$ cat src/rtl/speed_sel_sched_pkg.sv
`default_nettype none
// ============================================================================
//  Module      : speed_sel_sched_pkg
//  Description : Shared constants for the game-speed scheduler: FSM state
//                codes, divider select codes and a saturating level helper.
//  Revision    : 1.0  initial release
// ============================================================================
package speed_sel_sched_pkg;

   typedef logic [3:0] sel_t;

   // Scheduler state encoding
   localparam logic [2:0] ST_IDLE   = 3'd0;
   localparam logic [2:0] ST_RUN    = 3'd1;
   localparam logic [2:0] ST_HOLD   = 3'd2;
   localparam logic [2:0] ST_PAUSED = 3'd3;
   localparam logic [2:0] ST_OVER   = 3'd4;

   // Select codes understood by the modulated clock divider
   localparam sel_t C_IDLE_SEL  = 4'd0;
   localparam sel_t C_PAUSE_SEL = 4'd1;

   // Compare-then-add so the level can never wrap past the ceiling
   function automatic sel_t satInc(input sel_t lvl, input sel_t maxLvl);
      return (lvl < maxLvl) ? sel_t'(lvl + 4'd1) : lvl;
   endfunction

endpackage
`default_nettype wire

$ cat src/rtl/speed_sel_sched_if.sv
`default_nettype none
// ============================================================================
//  Module      : speed_sel_sched_if
//  Description : Game-control / debug / divider bundle for the scheduler.
//                master = game controller side, slave = scheduler side.
//  Revision    : 1.0  initial release
// ============================================================================
interface speed_sel_sched_if;
   import speed_sel_sched_pkg::*;

   logic DivClk;
   logic Start;
   logic ScoreEvt;
   logic GameOver;
   logic Pause;
   logic DbgEn;
   sel_t DbgSel;
   sel_t SpeedSel;
   sel_t Level;
   logic Running;
   logic SelChg;

   modport master (
      output DivClk, Start, ScoreEvt, GameOver, Pause, DbgEn, DbgSel,
      input  SpeedSel, Level, Running, SelChg
   );

   modport slave (
      input  DivClk, Start, ScoreEvt, GameOver, Pause, DbgEn, DbgSel,
      output SpeedSel, Level, Running, SelChg
   );

endinterface
`default_nettype wire

$ cat src/rtl/speed_sel_sched_tick_edge_det.sv
`default_nettype none
// ============================================================================
//  Module      : tick_edge_det
//  Description : One-flop history of the divider output and a single-cycle
//                pulse on each of its rising edges.
//  Revision    : 1.0  initial release
// ============================================================================
module tick_edge_det (
   input  wire logic Clk,
   input  wire logic Rst,
   input  wire logic DivClk,
   output logic      Tick
);
   logic r_divClkQ;

   // Remember last cycle's divider level
   always_ff @(posedge Clk or negedge Rst) begin
      if (!Rst) begin
         r_divClkQ <= 1'b0;
      end else begin
         r_divClkQ <= DivClk;
      end
   end

   assign Tick = DivClk & ~r_divClkQ;

endmodule
`default_nettype wire

$ cat src/rtl/speed_sel_sched.sv
`default_nettype none
// ============================================================================
//  Module      : speed_sel_sched
//  Description : Game-speed scheduler. Steps the divider select code through
//                start/run/pause/over phases, promotes the level every
//                EVTS_PER_LVL score events and enforces a dwell of
//                DWELL_TICKS divider edges between promotions.
//  Revision    : 1.0  initial release
// ============================================================================
module speed_sel_sched
   import speed_sel_sched_pkg::*;
#(
   parameter sel_t       START_LVL    = 4'd3,
   parameter sel_t       MAX_LVL      = 4'd12,
   parameter logic [7:0] EVTS_PER_LVL = 8'd8,
   parameter logic [7:0] DWELL_TICKS  = 8'd4,
   parameter sel_t       IDLE_SEL     = C_IDLE_SEL,
   parameter sel_t       PAUSE_SEL    = C_PAUSE_SEL
) (
   input  wire logic         Clk,
   input  wire logic         Rst,
   speed_sel_sched_if.slave  bus
);
   logic [2:0] r_state,    w_stateNxt;
   logic       r_resumeHold, w_resumeNxt;
   sel_t       r_level,    w_levelNxt;
   logic [7:0] r_scoreCnt, w_scoreNxt;
   logic [7:0] r_dwellCnt, w_dwellNxt;
   logic       r_pending,  w_pendNxt;
   sel_t       r_speedSel, w_selNxt;
   sel_t       r_selPrev;
   logic       r_selChg;

   logic       w_tick;
   logic       w_scoreWrap;
   logic [7:0] w_scoreInc;
   logic [7:0] w_dwellSum;

   tick_edge_det u_tickDet (
      .Clk    (Clk),
      .Rst    (Rst),
      .DivClk (bus.DivClk),
      .Tick   (w_tick)
   );

   assign w_scoreWrap = bus.ScoreEvt && (r_scoreCnt == EVTS_PER_LVL - 8'd1);
   assign w_scoreInc  = w_scoreWrap ? 8'd0 : r_scoreCnt + 8'd1;
   assign w_dwellSum  = r_dwellCnt + {7'd0, w_tick};

   // Phase sequencing, score counting and dwell-gated promotion
   always_comb begin
      w_stateNxt  = r_state;
      w_resumeNxt = r_resumeHold;
      w_levelNxt  = r_level;
      w_scoreNxt  = r_scoreCnt;
      w_dwellNxt  = r_dwellCnt;
      w_pendNxt   = r_pending;
      case (r_state)
         ST_IDLE: begin
            if (bus.Start) begin
               w_stateNxt = ST_RUN;
               w_levelNxt = START_LVL;
               w_scoreNxt = 8'd0;
               w_dwellNxt = 8'd0;
               w_pendNxt  = 1'b0;
            end
         end
         ST_RUN: begin
            if (bus.GameOver) begin
               w_stateNxt = ST_OVER;
            end else if (bus.Pause) begin
               w_stateNxt  = ST_PAUSED;
               w_resumeNxt = 1'b0;
            end else if (bus.ScoreEvt) begin
               w_scoreNxt = w_scoreInc;
               // At the ceiling the promotion is absorbed and RUN continues
               if (w_scoreWrap && (r_level < MAX_LVL)) begin
                  w_levelNxt = satInc(r_level, MAX_LVL);
                  w_stateNxt = ST_HOLD;
                  w_dwellNxt = 8'd0;
               end
            end
         end
         ST_HOLD: begin
            if (bus.GameOver) begin
               w_stateNxt = ST_OVER;
            end else if (bus.Pause) begin
               w_stateNxt  = ST_PAUSED;
               w_resumeNxt = 1'b1;
            end else begin
               if (bus.ScoreEvt) begin
                  w_scoreNxt = w_scoreInc;
               end
               // Only one promotion may queue behind the dwell window
               w_pendNxt  = r_pending | w_scoreWrap;
               w_dwellNxt = w_dwellSum;
               if (w_dwellSum >= DWELL_TICKS) begin
                  if (w_pendNxt && (r_level < MAX_LVL)) begin
                     w_levelNxt = satInc(r_level, MAX_LVL);
                     w_dwellNxt = 8'd0;
                  end else begin
                     w_stateNxt = ST_RUN;
                  end
                  w_pendNxt = 1'b0;
               end
            end
         end
         ST_PAUSED: begin
            if (bus.GameOver) begin
               w_stateNxt = ST_OVER;
            end else if (!bus.Pause) begin
               w_stateNxt = r_resumeHold ? ST_HOLD : ST_RUN;
            end
         end
         ST_OVER: begin
            if (bus.Start) begin
               w_stateNxt = ST_IDLE;
            end
         end
         default: begin
            w_stateNxt = ST_IDLE;
         end
      endcase
   end

   // Select code: debug override first, then phase-derived code
   always_comb begin
      w_selNxt = IDLE_SEL;
      if (bus.DbgEn) begin
         w_selNxt = bus.DbgSel;
      end else if (r_state == ST_PAUSED) begin
         w_selNxt = PAUSE_SEL;
      end else if ((r_state == ST_RUN) || (r_state == ST_HOLD)) begin
         w_selNxt = r_level;
      end
   end

   // Scheduler state registers
   always_ff @(posedge Clk or negedge Rst) begin
      if (!Rst) begin
         r_state      <= ST_IDLE;
         r_resumeHold <= 1'b0;
         r_level      <= START_LVL;
         r_scoreCnt   <= 8'd0;
         r_dwellCnt   <= 8'd0;
         r_pending    <= 1'b0;
      end else begin
         r_state      <= w_stateNxt;
         r_resumeHold <= w_resumeNxt;
         r_level      <= w_levelNxt;
         r_scoreCnt   <= w_scoreNxt;
         r_dwellCnt   <= w_dwellNxt;
         r_pending    <= w_pendNxt;
      end
   end

   // Registered select plus a change pulse one cycle after it moves
   always_ff @(posedge Clk or negedge Rst) begin
      if (!Rst) begin
         r_speedSel <= IDLE_SEL;
         r_selPrev  <= IDLE_SEL;
         r_selChg   <= 1'b0;
      end else begin
         r_speedSel <= w_selNxt;
         r_selPrev  <= r_speedSel;
         r_selChg   <= (r_speedSel != r_selPrev);
      end
   end

   assign bus.SpeedSel = r_speedSel;
   assign bus.Level    = r_level;
   assign bus.Running  = (r_state == ST_RUN) || (r_state == ST_HOLD);
   assign bus.SelChg   = r_selChg;

endmodule
`default_nettype wire

$ cat src/flat_wrapper.sv
// flat-port wrapper written by rule: the top's interface ports become plain ports
module speed_sel_sched_flat import speed_sel_sched_pkg::*;
#(
   parameter sel_t       START_LVL    = 4'd3,
   parameter sel_t       MAX_LVL      = 4'd12,
   parameter logic [7:0] EVTS_PER_LVL = 8'd8,
   parameter logic [7:0] DWELL_TICKS  = 8'd4,
   parameter sel_t       IDLE_SEL     = C_IDLE_SEL,
   parameter sel_t       PAUSE_SEL    = C_PAUSE_SEL
)
  (Clk, Rst, bus_DivClk, bus_Start, bus_ScoreEvt, bus_GameOver, bus_Pause, bus_DbgEn, bus_DbgSel, bus_SpeedSel, bus_Level, bus_Running, bus_SelChg);
  speed_sel_sched_if bus_i ();
  input  wire logic Clk;
  input  wire logic Rst;
  input wire logic [$bits(bus_i.DivClk)-1:0] bus_DivClk;
  input wire logic [$bits(bus_i.Start)-1:0] bus_Start;
  input wire logic [$bits(bus_i.ScoreEvt)-1:0] bus_ScoreEvt;
  input wire logic [$bits(bus_i.GameOver)-1:0] bus_GameOver;
  input wire logic [$bits(bus_i.Pause)-1:0] bus_Pause;
  input wire logic [$bits(bus_i.DbgEn)-1:0] bus_DbgEn;
  input wire logic [$bits(bus_i.DbgSel)-1:0] bus_DbgSel;
  output wire logic [$bits(bus_i.SpeedSel)-1:0] bus_SpeedSel;
  output wire logic [$bits(bus_i.Level)-1:0] bus_Level;
  output wire logic [$bits(bus_i.Running)-1:0] bus_Running;
  output wire logic [$bits(bus_i.SelChg)-1:0] bus_SelChg;
  assign bus_i.DivClk = bus_DivClk;
  assign bus_i.Start = bus_Start;
  assign bus_i.ScoreEvt = bus_ScoreEvt;
  assign bus_i.GameOver = bus_GameOver;
  assign bus_i.Pause = bus_Pause;
  assign bus_i.DbgEn = bus_DbgEn;
  assign bus_i.DbgSel = bus_DbgSel;
  assign bus_SpeedSel = bus_i.SpeedSel;
  assign bus_Level = bus_i.Level;
  assign bus_Running = bus_i.Running;
  assign bus_SelChg = bus_i.SelChg;
  speed_sel_sched #(.START_LVL(START_LVL), .MAX_LVL(MAX_LVL), .EVTS_PER_LVL(EVTS_PER_LVL), .DWELL_TICKS(DWELL_TICKS), .IDLE_SEL(IDLE_SEL), .PAUSE_SEL(PAUSE_SEL)) u_core (.Clk(Clk), .Rst(Rst), .bus(bus_i));
endmodule
$ cat config.mk
export PLATFORM = asap7
export DESIGN_NAME = speed_sel_sched_flat
export DESIGN_NICKNAME = d
export VERILOG_FILES = /design/src/rtl/speed_sel_sched_pkg.sv /design/src/rtl/speed_sel_sched_if.sv /design/src/rtl/speed_sel_sched_tick_edge_det.sv /design/src/rtl/speed_sel_sched.sv /design/src/flat_wrapper.sv
export SDC_FILE = /design/constraint.sdc
export NUM_CORES = 1
export LEC_CHECK = 0
export ABC_AREA = 1
export BUFFER_PORTS_ARGS = -buffer_cell BUFx3_ASAP7_75t_R
export CAP_MARGIN = 20
export CELL_PAD_IN_SITES_DETAIL_PLACEMENT = 1
export CELL_PAD_IN_SITES_GLOBAL_PLACEMENT = 2
export CORE_MARGIN = 1.2
export CORE_UTILIZATION = 40
export CORNER = BC
export DETAILED_ROUTE_END_ITERATION = 12
export GPL_TIMING_DRIVEN = 0
export MAX_ROUTING_LAYER = M5
export PLACE_DENSITY_LB_ADDON = 0.1
export REMOVE_ABC_BUFFERS = 1
export SYNTH_ARGS = -nofsm -noshare
export SYNTH_HDL_FRONTEND = slang
export SYNTH_SLANG_ARGS = --single-unit
$ cat constraint.sdc
# times in ps, capacitances in fF
create_clock -name Clk -period 310 [get_ports Clk]
set_clock_uncertainty 10 [all_clocks]
set_input_delay 62 -clock Clk [delete_from_list [all_inputs] [get_ports Clk]]
set_output_delay 62 -clock Clk [all_outputs]
set_load 3 [all_outputs]
==> results of run 1 <==
power groups by stage:
stage	Sequential, W	Clock [W]	Combinational (W)
final	0.000252	0.000113	0.000571
after global routing	0.000257	0.000122	0.000607
after CTS	0.000253	0.000116	0.000579
after detailed placement	0.000257	0	0.000577
after global placement	0.000257	0	0.000574
after floorplan	0.000251	0	0.000494
placed cells by master (no fill, tap or decap), types with 4 or more instances in the layout:
master	count
AO22x1	6
BUFx2	5
DFFASRHQNx1	35
NOR3x1	4
OAI21x1	16
AO21x1	8
NAND2x1	44
TIEHIx1	35
AOI21x1	12
NOR2x2	7
INVx1	43
INVx2	5
AND3x1	14
BUFx3	21
NAND3x1	6
NOR2x1	26
XOR2x2	9
AND2x2	10
NAND2x2	5
routing by layer:
metal / up-vias / part of all wire
M3: 48 / 0.49
M5: 0 / 0.034
M2: 1251 / 0.44
M6: 0 / 0
M4: 17 / 0.034
M1: 935 / -
M7: - / 0
area by class of cell:
type,count,area (µm²)
timing repair buffer,21,1.84
fill,623,45.0
tie,35,1.53
sequential,35,13.3
tap,68,1.98
multi-input combinational,184,20.1
inverter,50,2.33
clock inverter,2,0.175
clock buffer,6,0.598
critical path: stages, from the launching register on:
cell and delay, ps:
DFFASRHQNx1 63, INVx4 18, AND3x2 38, NOR2x2 16, INVx1 23, BUFx3 21
repair_timing:
item | in CTS | in global routing
gates resized for setup | 1 | 1
endpoints found under the hold margin | 0 | 0
cloned | 0 | 0
endpoints found under the setup margin | 1 | 1
stage by stage:
stage          total power [W]  worst slack (ps)  cell area [µm²]
6_report              0.000936              15.1             41.8
5_1_grt               0.000985              2.81             41.8
4_1_cts               0.000948             0.707             41.8
3_5_place_dp          0.000834              40.6             41.0
3_3_place_gp          0.000831              41.2             41.0
2_1_floorplan         0.000745              66.7             37.2
sequential cells by signal, summed over array words and instances (netlist names):
name and flops:
u_core.r_dwellCnt 8, u_core.r_scoreCnt 8, u_core.bus.Level 4, u_core.bus.SpeedSel 4, u_core.r_selPrev 4, u_core.r_state 3
u_core.bus.SelChg 1, u_core.r_pending 1, u_core.r_resumeHold 1, u_core.u_tickDet.r_divClkQ 1
cells by family after synthesis:
logic type	after synthesis	synth area share
xor gates and xnor gates	10	0.0449
AOI/OAI and AO/OA	48	0.152
other	1	0.00121
DFF	35	0.368
and+or+nand+nor	126	0.359
buffers and inverters	53	0.0752
worst paths after layout:
check	start	to	slack (ps)	cells after the start
max in group asynchronous	Rst	u_core.bus.Level[0]$_DFFE_PN1P_	231	1
min reg2reg	u_core.bus.SpeedSel[3]$_DFF_PN0_	u_core.r_selPrev[3]$_DFF_PN0_	29	1
max reg2reg	u_core.r_state[1]$_DFFE_PN0P_	u_core.bus.Level[2]$_DFFE_PN0P_	51	10
min in group asynchronous	Rst	u_core.r_state[2]$_DFFE_PN0P_	17	1
max	u_core.r_state[0]$_DFFE_PN0P_	bus_Running	15	5
min	bus_DivClk	u_core.u_tickDet.r_divClkQ$_DFF_PN0_	11	1
==> out/metrics.yaml, run 1 <==
fmax_ghz: 3.39
min_path_type: "input port to register"
ys_types: 33
synth_seq_cells: 35
ys.flop_type: "DFFASRHQNx1"
ir_worst_vdd_mv: 4.09
finalCriticalPeriod_ps: 295
antenna_left: 0
diodes: 0
h-tree-depth: 2
num-nets-final: 344
fin_tns_setup_ps: 0
root_buffer: "BUFx2"
m2Wirelength_um: 275
pwr-share-comb: 0.610
post_route_cells_drive_above_1_share: 0.231
use_m2: 0.140
worstPathRequired_ps: 238
die-height_um: 11.9
wl_per_cell_um: 1.55
syn_area_um2: 36.1
p_per_area_nw_per_um2: 22400
critPathKind: "register to output port"
synth_most_common_cell: "NAND2x1"
cts_tree: "built"
start_kind: "register"
avgSynthCellArea_um2: 0.132
drv_slew: 0
place_hpwl_um: 506
clkPwrFrac: 0.121
p_seq_frac: 0.269
status: "complete, no violations"
grt_use_m4: 0.0155
portBuffers: 21
grt-ovfl-total: 0
grt_use_m3: 0.120
slew_headroom: 0.737
yosys-top-cells-count: "NAND2x1, INVx1, DFFASRHQNx1, NOR2x1"
ys_seq_area_frac: 0.368
die_w_um: 11.9
pin_count: 22
netlist_instances: 273
grt_max_degree: 36
route.m4.wl_um: 21
p_sw_frac: 0.502
maxCapViolations: 0
areaGrowthSynthToFinish_pct: 15.9
clkSinkCount: 35
rsz0062_at_grt: "no"
endpoint_kind: "output port"
fp.dieArea_um2: 141
synth.top_cell.area_share: 0.368
layout_worst_path_cycle_share: 0.951
fin_cells: 401
worstPathMaxFanout: 8
coreArea_um2: 86.8
finalWirelength_um: 623
fin_util: 0.482
cts_hold_buf: 0
cts_made_buffers: 5
drc_errors: 0
yosysWarnings: 1
busiest_layer: "M2"
via_count: 2251
path_clk_slew_ps: 29
clk_latency_ps: 40
power.leakage_nw: 21.1
p_int_w: 0.000466
clockBufferDepth: 2
postCtsSetupRepairBufs: 0
dr_wl_m3_um: 303
rows: 34
grt_pass1_vias: 2383
dr.pass1.iters: 2
synthTopCellsByArea: "DFFASRHQNx1, NAND2x1, NOR2x1"
hold_viol_final: 0
async_flop_share: 1.00
finalWeightedCongestion: 0.552
synth_area_leader_cell: "DFFASRHQNx1"
start_util: 0.416
viasPerCell: 5.61
setup_viol: 0
p_sw_w: 0.000470
cp.arrival_ps: 223
tightest_slew_ps: 84.2
grt_util_all_layers: 0.0785
dr.first_iter.drc_count: 32
place_inst: 393
whs_ps: 10.6
grt_pass1_wl_um: 1080
No activity file was read; power rests on OpenSTA's default activity.
==> inputs of run 2 (changes only) <==
- GPL_TIMING_DRIVEN: 0 -> 1
- PLACE_DENSITY: not set -> 0.81
- PLACE_DENSITY_LB_ADDON: 0.1 -> not set
- SKIP_CTS_REPAIR_TIMING: not set -> 1
==> out/metrics.yaml, run 2 (same netlist as run 1, synthesis figures left out) <==
power.leakage_nw: 20.9
endpoint_kind: "output port"
clkPwrFrac: 0.100
fin_area_um2: 41.6
fp.dieArea_um2: 141
path_clk_slew_ps: 27
layout_common_cells: "NAND2x1, INVx1, DFFASRHQNx1, TIEHIx1, NOR2x1"
grt_pass1_wl_um: 1100
die_w_um: 11.9
setup_viol: 0
p_seq_frac: 0.275
finalCriticalPeriod_ps: 296
cp.arrival_ps: 224
final_common_cell: "NAND2x1"
dr.pass1.iters: 3
dr.first_iter.drc_count: 29
finalWeightedCongestion: 0.587
hold_viol_final: 0
viasPerCell: 5.78
grt_max_degree: 36
pin_count: 22
fin_ws_ps: 14.1
place_area_um2: 41.0
p_int_w: 0.000446
critPathKind: "register to output port"
status: "complete, no violations"
clockBufferDepth: 2
die-height_um: 11.9
rows: 34
diodes: 0
reg2reg_slack_ps: 55
dr_wl_m3_um: 319
p_sw_w: 0.000472
post_route_cells_drive_above_1_share: 0.231
num-nets-final: 344
place_hpwl_um: 523
drv_slew: 0
cts_tree: "built"
post-place-ws_ps: 45.7
route.m4.wl_um: 30
areaGrowthSynthToFinish_pct: 15.4
coreArea_um2: 86.8
p_sw_frac: 0.515
worstPathMaxFanout: 8
min_path_type: "input port to register"
clk_latency_ps: 40
rsz0062_at_grt: "no"
clkSinkCount: 35
regArea_um2: 13.3
grt_pass1_vias: 2302
finalWirelength_um: 642
tightest_slew_ps: 87.4
layout_worst_path_cycle_share: 0.955
p_per_area_nw_per_um2: 22100
fill_cells: 596
antenna_left: 0
start_util: 0.416
worstPathRequired_ps: 238
pwr-share-comb: 0.625
drc_errors: 0
m2Wirelength_um: 273
cts_made_buffers: 5
via_count: 2316
start_kind: "register"
grt-ovfl-total: 0
portBuffers: 21
grt_util_all_layers: 0.0797
h-tree-depth: 2
ir_worst_vdd_mv: 4.62
root_buffer: "BUFx2"
fmax_ghz: 3.38
slew_headroom: 0.727
maxCapViolations: 0
wl_per_cell_um: 1.60
multi_input_area_um2: 20.1
largestRegisters: "u_core.r_dwellCnt (8), u_core.r_scoreCnt (8)"
run 2: metrics by stage:
step | hold slack [ps] | instances | power (W) | utilization | TNS, ps
6_report | 10.4 | 401 | 0.000918 | 0.480 | 0
4_1_cts | 9.25 | 401 | 0.000928 | 0.479 | -1.26
3_3_place_gp | 29.9 | 393 | 0.000833 | 0.472 | 0
2_1_floorplan | 26.2 | 304 | 0.000745 | - | 0
5_1_grt | 7.08 | 401 | 0.000966 | 0.480 | 0
3_5_place_dp | 29.7 | 393 | 0.000837 | 0.472 | 0
run 2: power by group through the flow:
stage | Clock [W] | Combinational (W) | Sequential (W)
3_5_place_dp | 0 | 0.000579 | 0.000257
4_1_cts | 0.0000944 | 0.000581 | 0.000253
2_1_floorplan | 0 | 0.000494 | 0.000251
3_3_place_gp | 0 | 0.000577 | 0.000257
6_report | 0.0000919 | 0.000574 | 0.000252
5_1_grt | 0.000100 | 0.000608 | 0.000257
run 2: layout make-up:
class                   count  area share
well taps                  68      0.0477
clock inverters             3     0.00561
flip-flops and latches     35       0.319
inverters                  50      0.0561
repair buffers             21      0.0441
multi-input cells         184       0.482
tie cells                  35      0.0368
clock buffers               5     0.00876
run 2: worst max-delay path, cell delays in order, from the launching register on:
cell and delay [ps]:
DFFASRHQNx1 63, INVx4 18, AND3x2 38, NOR2x2 16
INVx1 23, BUFx3 21
run 2: worst paths after layout:
kind	startpoint	endpoint	cells past startpoint
setup / recovery	u_core.r_state[0]$_DFFE_PN0P_	bus_Running	5
hold / removal	bus_DivClk	u_core.u_tickDet.r_divClkQ$_DFF_PN0_	1
setup reg to reg	u_core.r_state[0]$_DFFE_PN0P_	u_core.bus.Level[3]$_DFFE_PN0P_	9
hold reg to reg	u_core.bus.SpeedSel[2]$_DFF_PN0_	u_core.r_selPrev[2]$_DFF_PN0_	1
max in group asynchronous	Rst	u_core.bus.Level[1]$_DFFE_PN1P_	1
min in group asynchronous	Rst	u_core.u_tickDet.r_divClkQ$_DFF_PN0_	1
run 2: metal layers:
layer / track usage / share of wire / vias to the layer above
M6: - / 0 / 0
M4: 0.0170 / 0.047 / 19
M7: - / 0 / -
M5: 0.0152 / 0.028 / 0
M2: 0.139 / 0.43 / 1283
M1: - / - / 937
M3: 0.126 / 0.50 / 77
==> inputs of run 3 (changes only) <==
- SETUP_SLACK_MARGIN: not set -> 50.0
==> out/metrics.yaml, run 3 (same netlist as run 1, synthesis figures left out) <==
drc_errors: 0
largestRegisters: "u_core.r_dwellCnt (8), u_core.r_scoreCnt (8)"
place_inst: 393
fmax_ghz: 3.97
dr.first_iter.drc_count: 25
die_w_um: 11.9
clockBufferDepth: 2
cp_slowest_cell: "DFFASRHQNx1"
root_buffer: "BUFx2"
layout_common_cells: "NAND2x1, INVx1, BUFx3, DFFASRHQNx1, TIEHIx1"
path_cells: "INVx2, AND3x4, NOR2x2, INVx3, BUFx4f"
cts_tree: "built"
p_per_area_nw_per_um2: 23000
finalWeightedCongestion: 0.587
min_path_type: "input port to register"
num-nets-final: 359
setup_viol: 0
max_stage_delay_ps: 54
grt_pass1_wl_um: 1100
via_count: 2351
viasPerCell: 5.65
cp_num_buf_inv: 3
grt-ovfl-total: 0
place_hpwl_um: 523
critPathTopFamily: "flip-flops"
fin_ws_ps: 57.8
layout_worst_path_cycle_share: 0.813
ir_worst_vdd_mv: 4.76
finalWirelength_um: 675
grt_pass1_vias: 2302
worstPathRequired_ps: 238
regArea_um2: 13.3
grt_max_degree: 36
dr.pass1.iters: 4
maxCapViolations: 0
fp.dieArea_um2: 141
areaGrowthSynthToFinish_pct: 19.8
rows: 34
power.leakage_nw: 22.4
status: "complete, no violations"
multi_input_area_um2: 20.3
post-place-ws_ps: 45.7
wl_per_cell_um: 1.62
fill_cells: 613
post_route_cells_drive_above_1_share: 0.267
critPathKind: "register to output port"
fin_util: 0.498
pin_count: 22
cp.arrival_ps: 180
portBuffers: 21
slew_headroom: 0.724
endpoint_kind: "output port"
start_util: 0.416
drv_slew: 0
rsz0062_at_grt: "no"
power_w: 0.000994
path_clk_slew_ps: 27
clkSinkCount: 35
reg2reg_slack_ps: 61
finalCriticalPeriod_ps: 252
final_common_cell: "NAND2x1"
start_kind: "register"
diodes: 0
worstPathMaxFanout: 7
grt_util_all_layers: 0.0797
h-tree-depth: 2
fin_cells: 416
antenna_left: 0
cts_made_buffers: 5
clk_latency_ps: 39
fin_tns_setup_ps: 0
tightest_slew_ps: 88.2
die-height_um: 11.9
hold_viol_final: 0
coreArea_um2: 86.8
==> run 3: cell count changes in the layout (fill, tap and decap cells not counted) <==
| cell | previous run | this run |
|---|---|---|
| BUFx3 | 21 | 35 |
| INVx1 | 43 | 42 |
| AND3x2 | 2 | 0 |
| BUFx4f | 0 | 1 |
| AND3x4 | 0 | 2 |
| INVx3 | 3 | 4 |
==> run 3: final timing paths <==
path	start	endpoint	cells after the start
min	bus_DivClk	u_core.u_tickDet.r_divClkQ$_DFF_PN0_	1
max in group asynchronous	Rst	u_core.bus.Level[1]$_DFFE_PN1P_	1
min reg2reg	u_core.bus.SpeedSel[2]$_DFF_PN0_	u_core.r_selPrev[2]$_DFF_PN0_	1
max	u_core.r_state[1]$_DFFE_PN0P_	bus_Running	5
min in group asynchronous	Rst	u_core.u_tickDet.r_divClkQ$_DFF_PN0_	1
max reg2reg	u_core.u_tickDet.r_divClkQ$_DFF_PN0_	u_core.bus.Level[3]$_DFFE_PN0P_	9
==> run 3: final cells by class <==
type | instances | area share
repair buffers | 36 | 0.0736
clock buffers | 5 | 0.00844
inverters | 50 | 0.0547
multi-input cells | 184 | 0.469
clock inverters | 3 | 0.00540
tie cells | 35 | 0.0354
flip-flops and latches | 35 | 0.307
well taps | 68 | 0.0459
==> run 3: power breakdown <==
group | switching (W) | total [W] | leakage (nW) | internal [W]
combinational | 0.000387 | 0.000660 | 18.2 | 0.000273
sequential | 0.0000419 | 0.000242 | 3.79 | 0.000200
clock | 0.0000647 | 0.0000924 | 0.381 | 0.0000276
total | 0.000493 | 0.000994 | 22.4 | 0.000500
==> run 3: per-stage QoR <==
step                      hold WS (ps)  cell area, µm²
after floorplan                   26.2            37.2
after global placement            29.9            41.0
after detailed placement          29.7            41.0
after CTS                         9.25            41.6
after global routing              7.08            43.2
final                             10.4            43.2
==> run 3: metal layers <==
metal | GRT usage | share of wire | wire [µm]
M6 | - | 0 | 0
M5 | 0.0152 | 0.027 | 18
M4 | 0.0170 | 0.052 | 35
M7 | - | 0 | 0
M2 | 0.139 | 0.42 | 282
M3 | 0.126 | 0.50 | 339
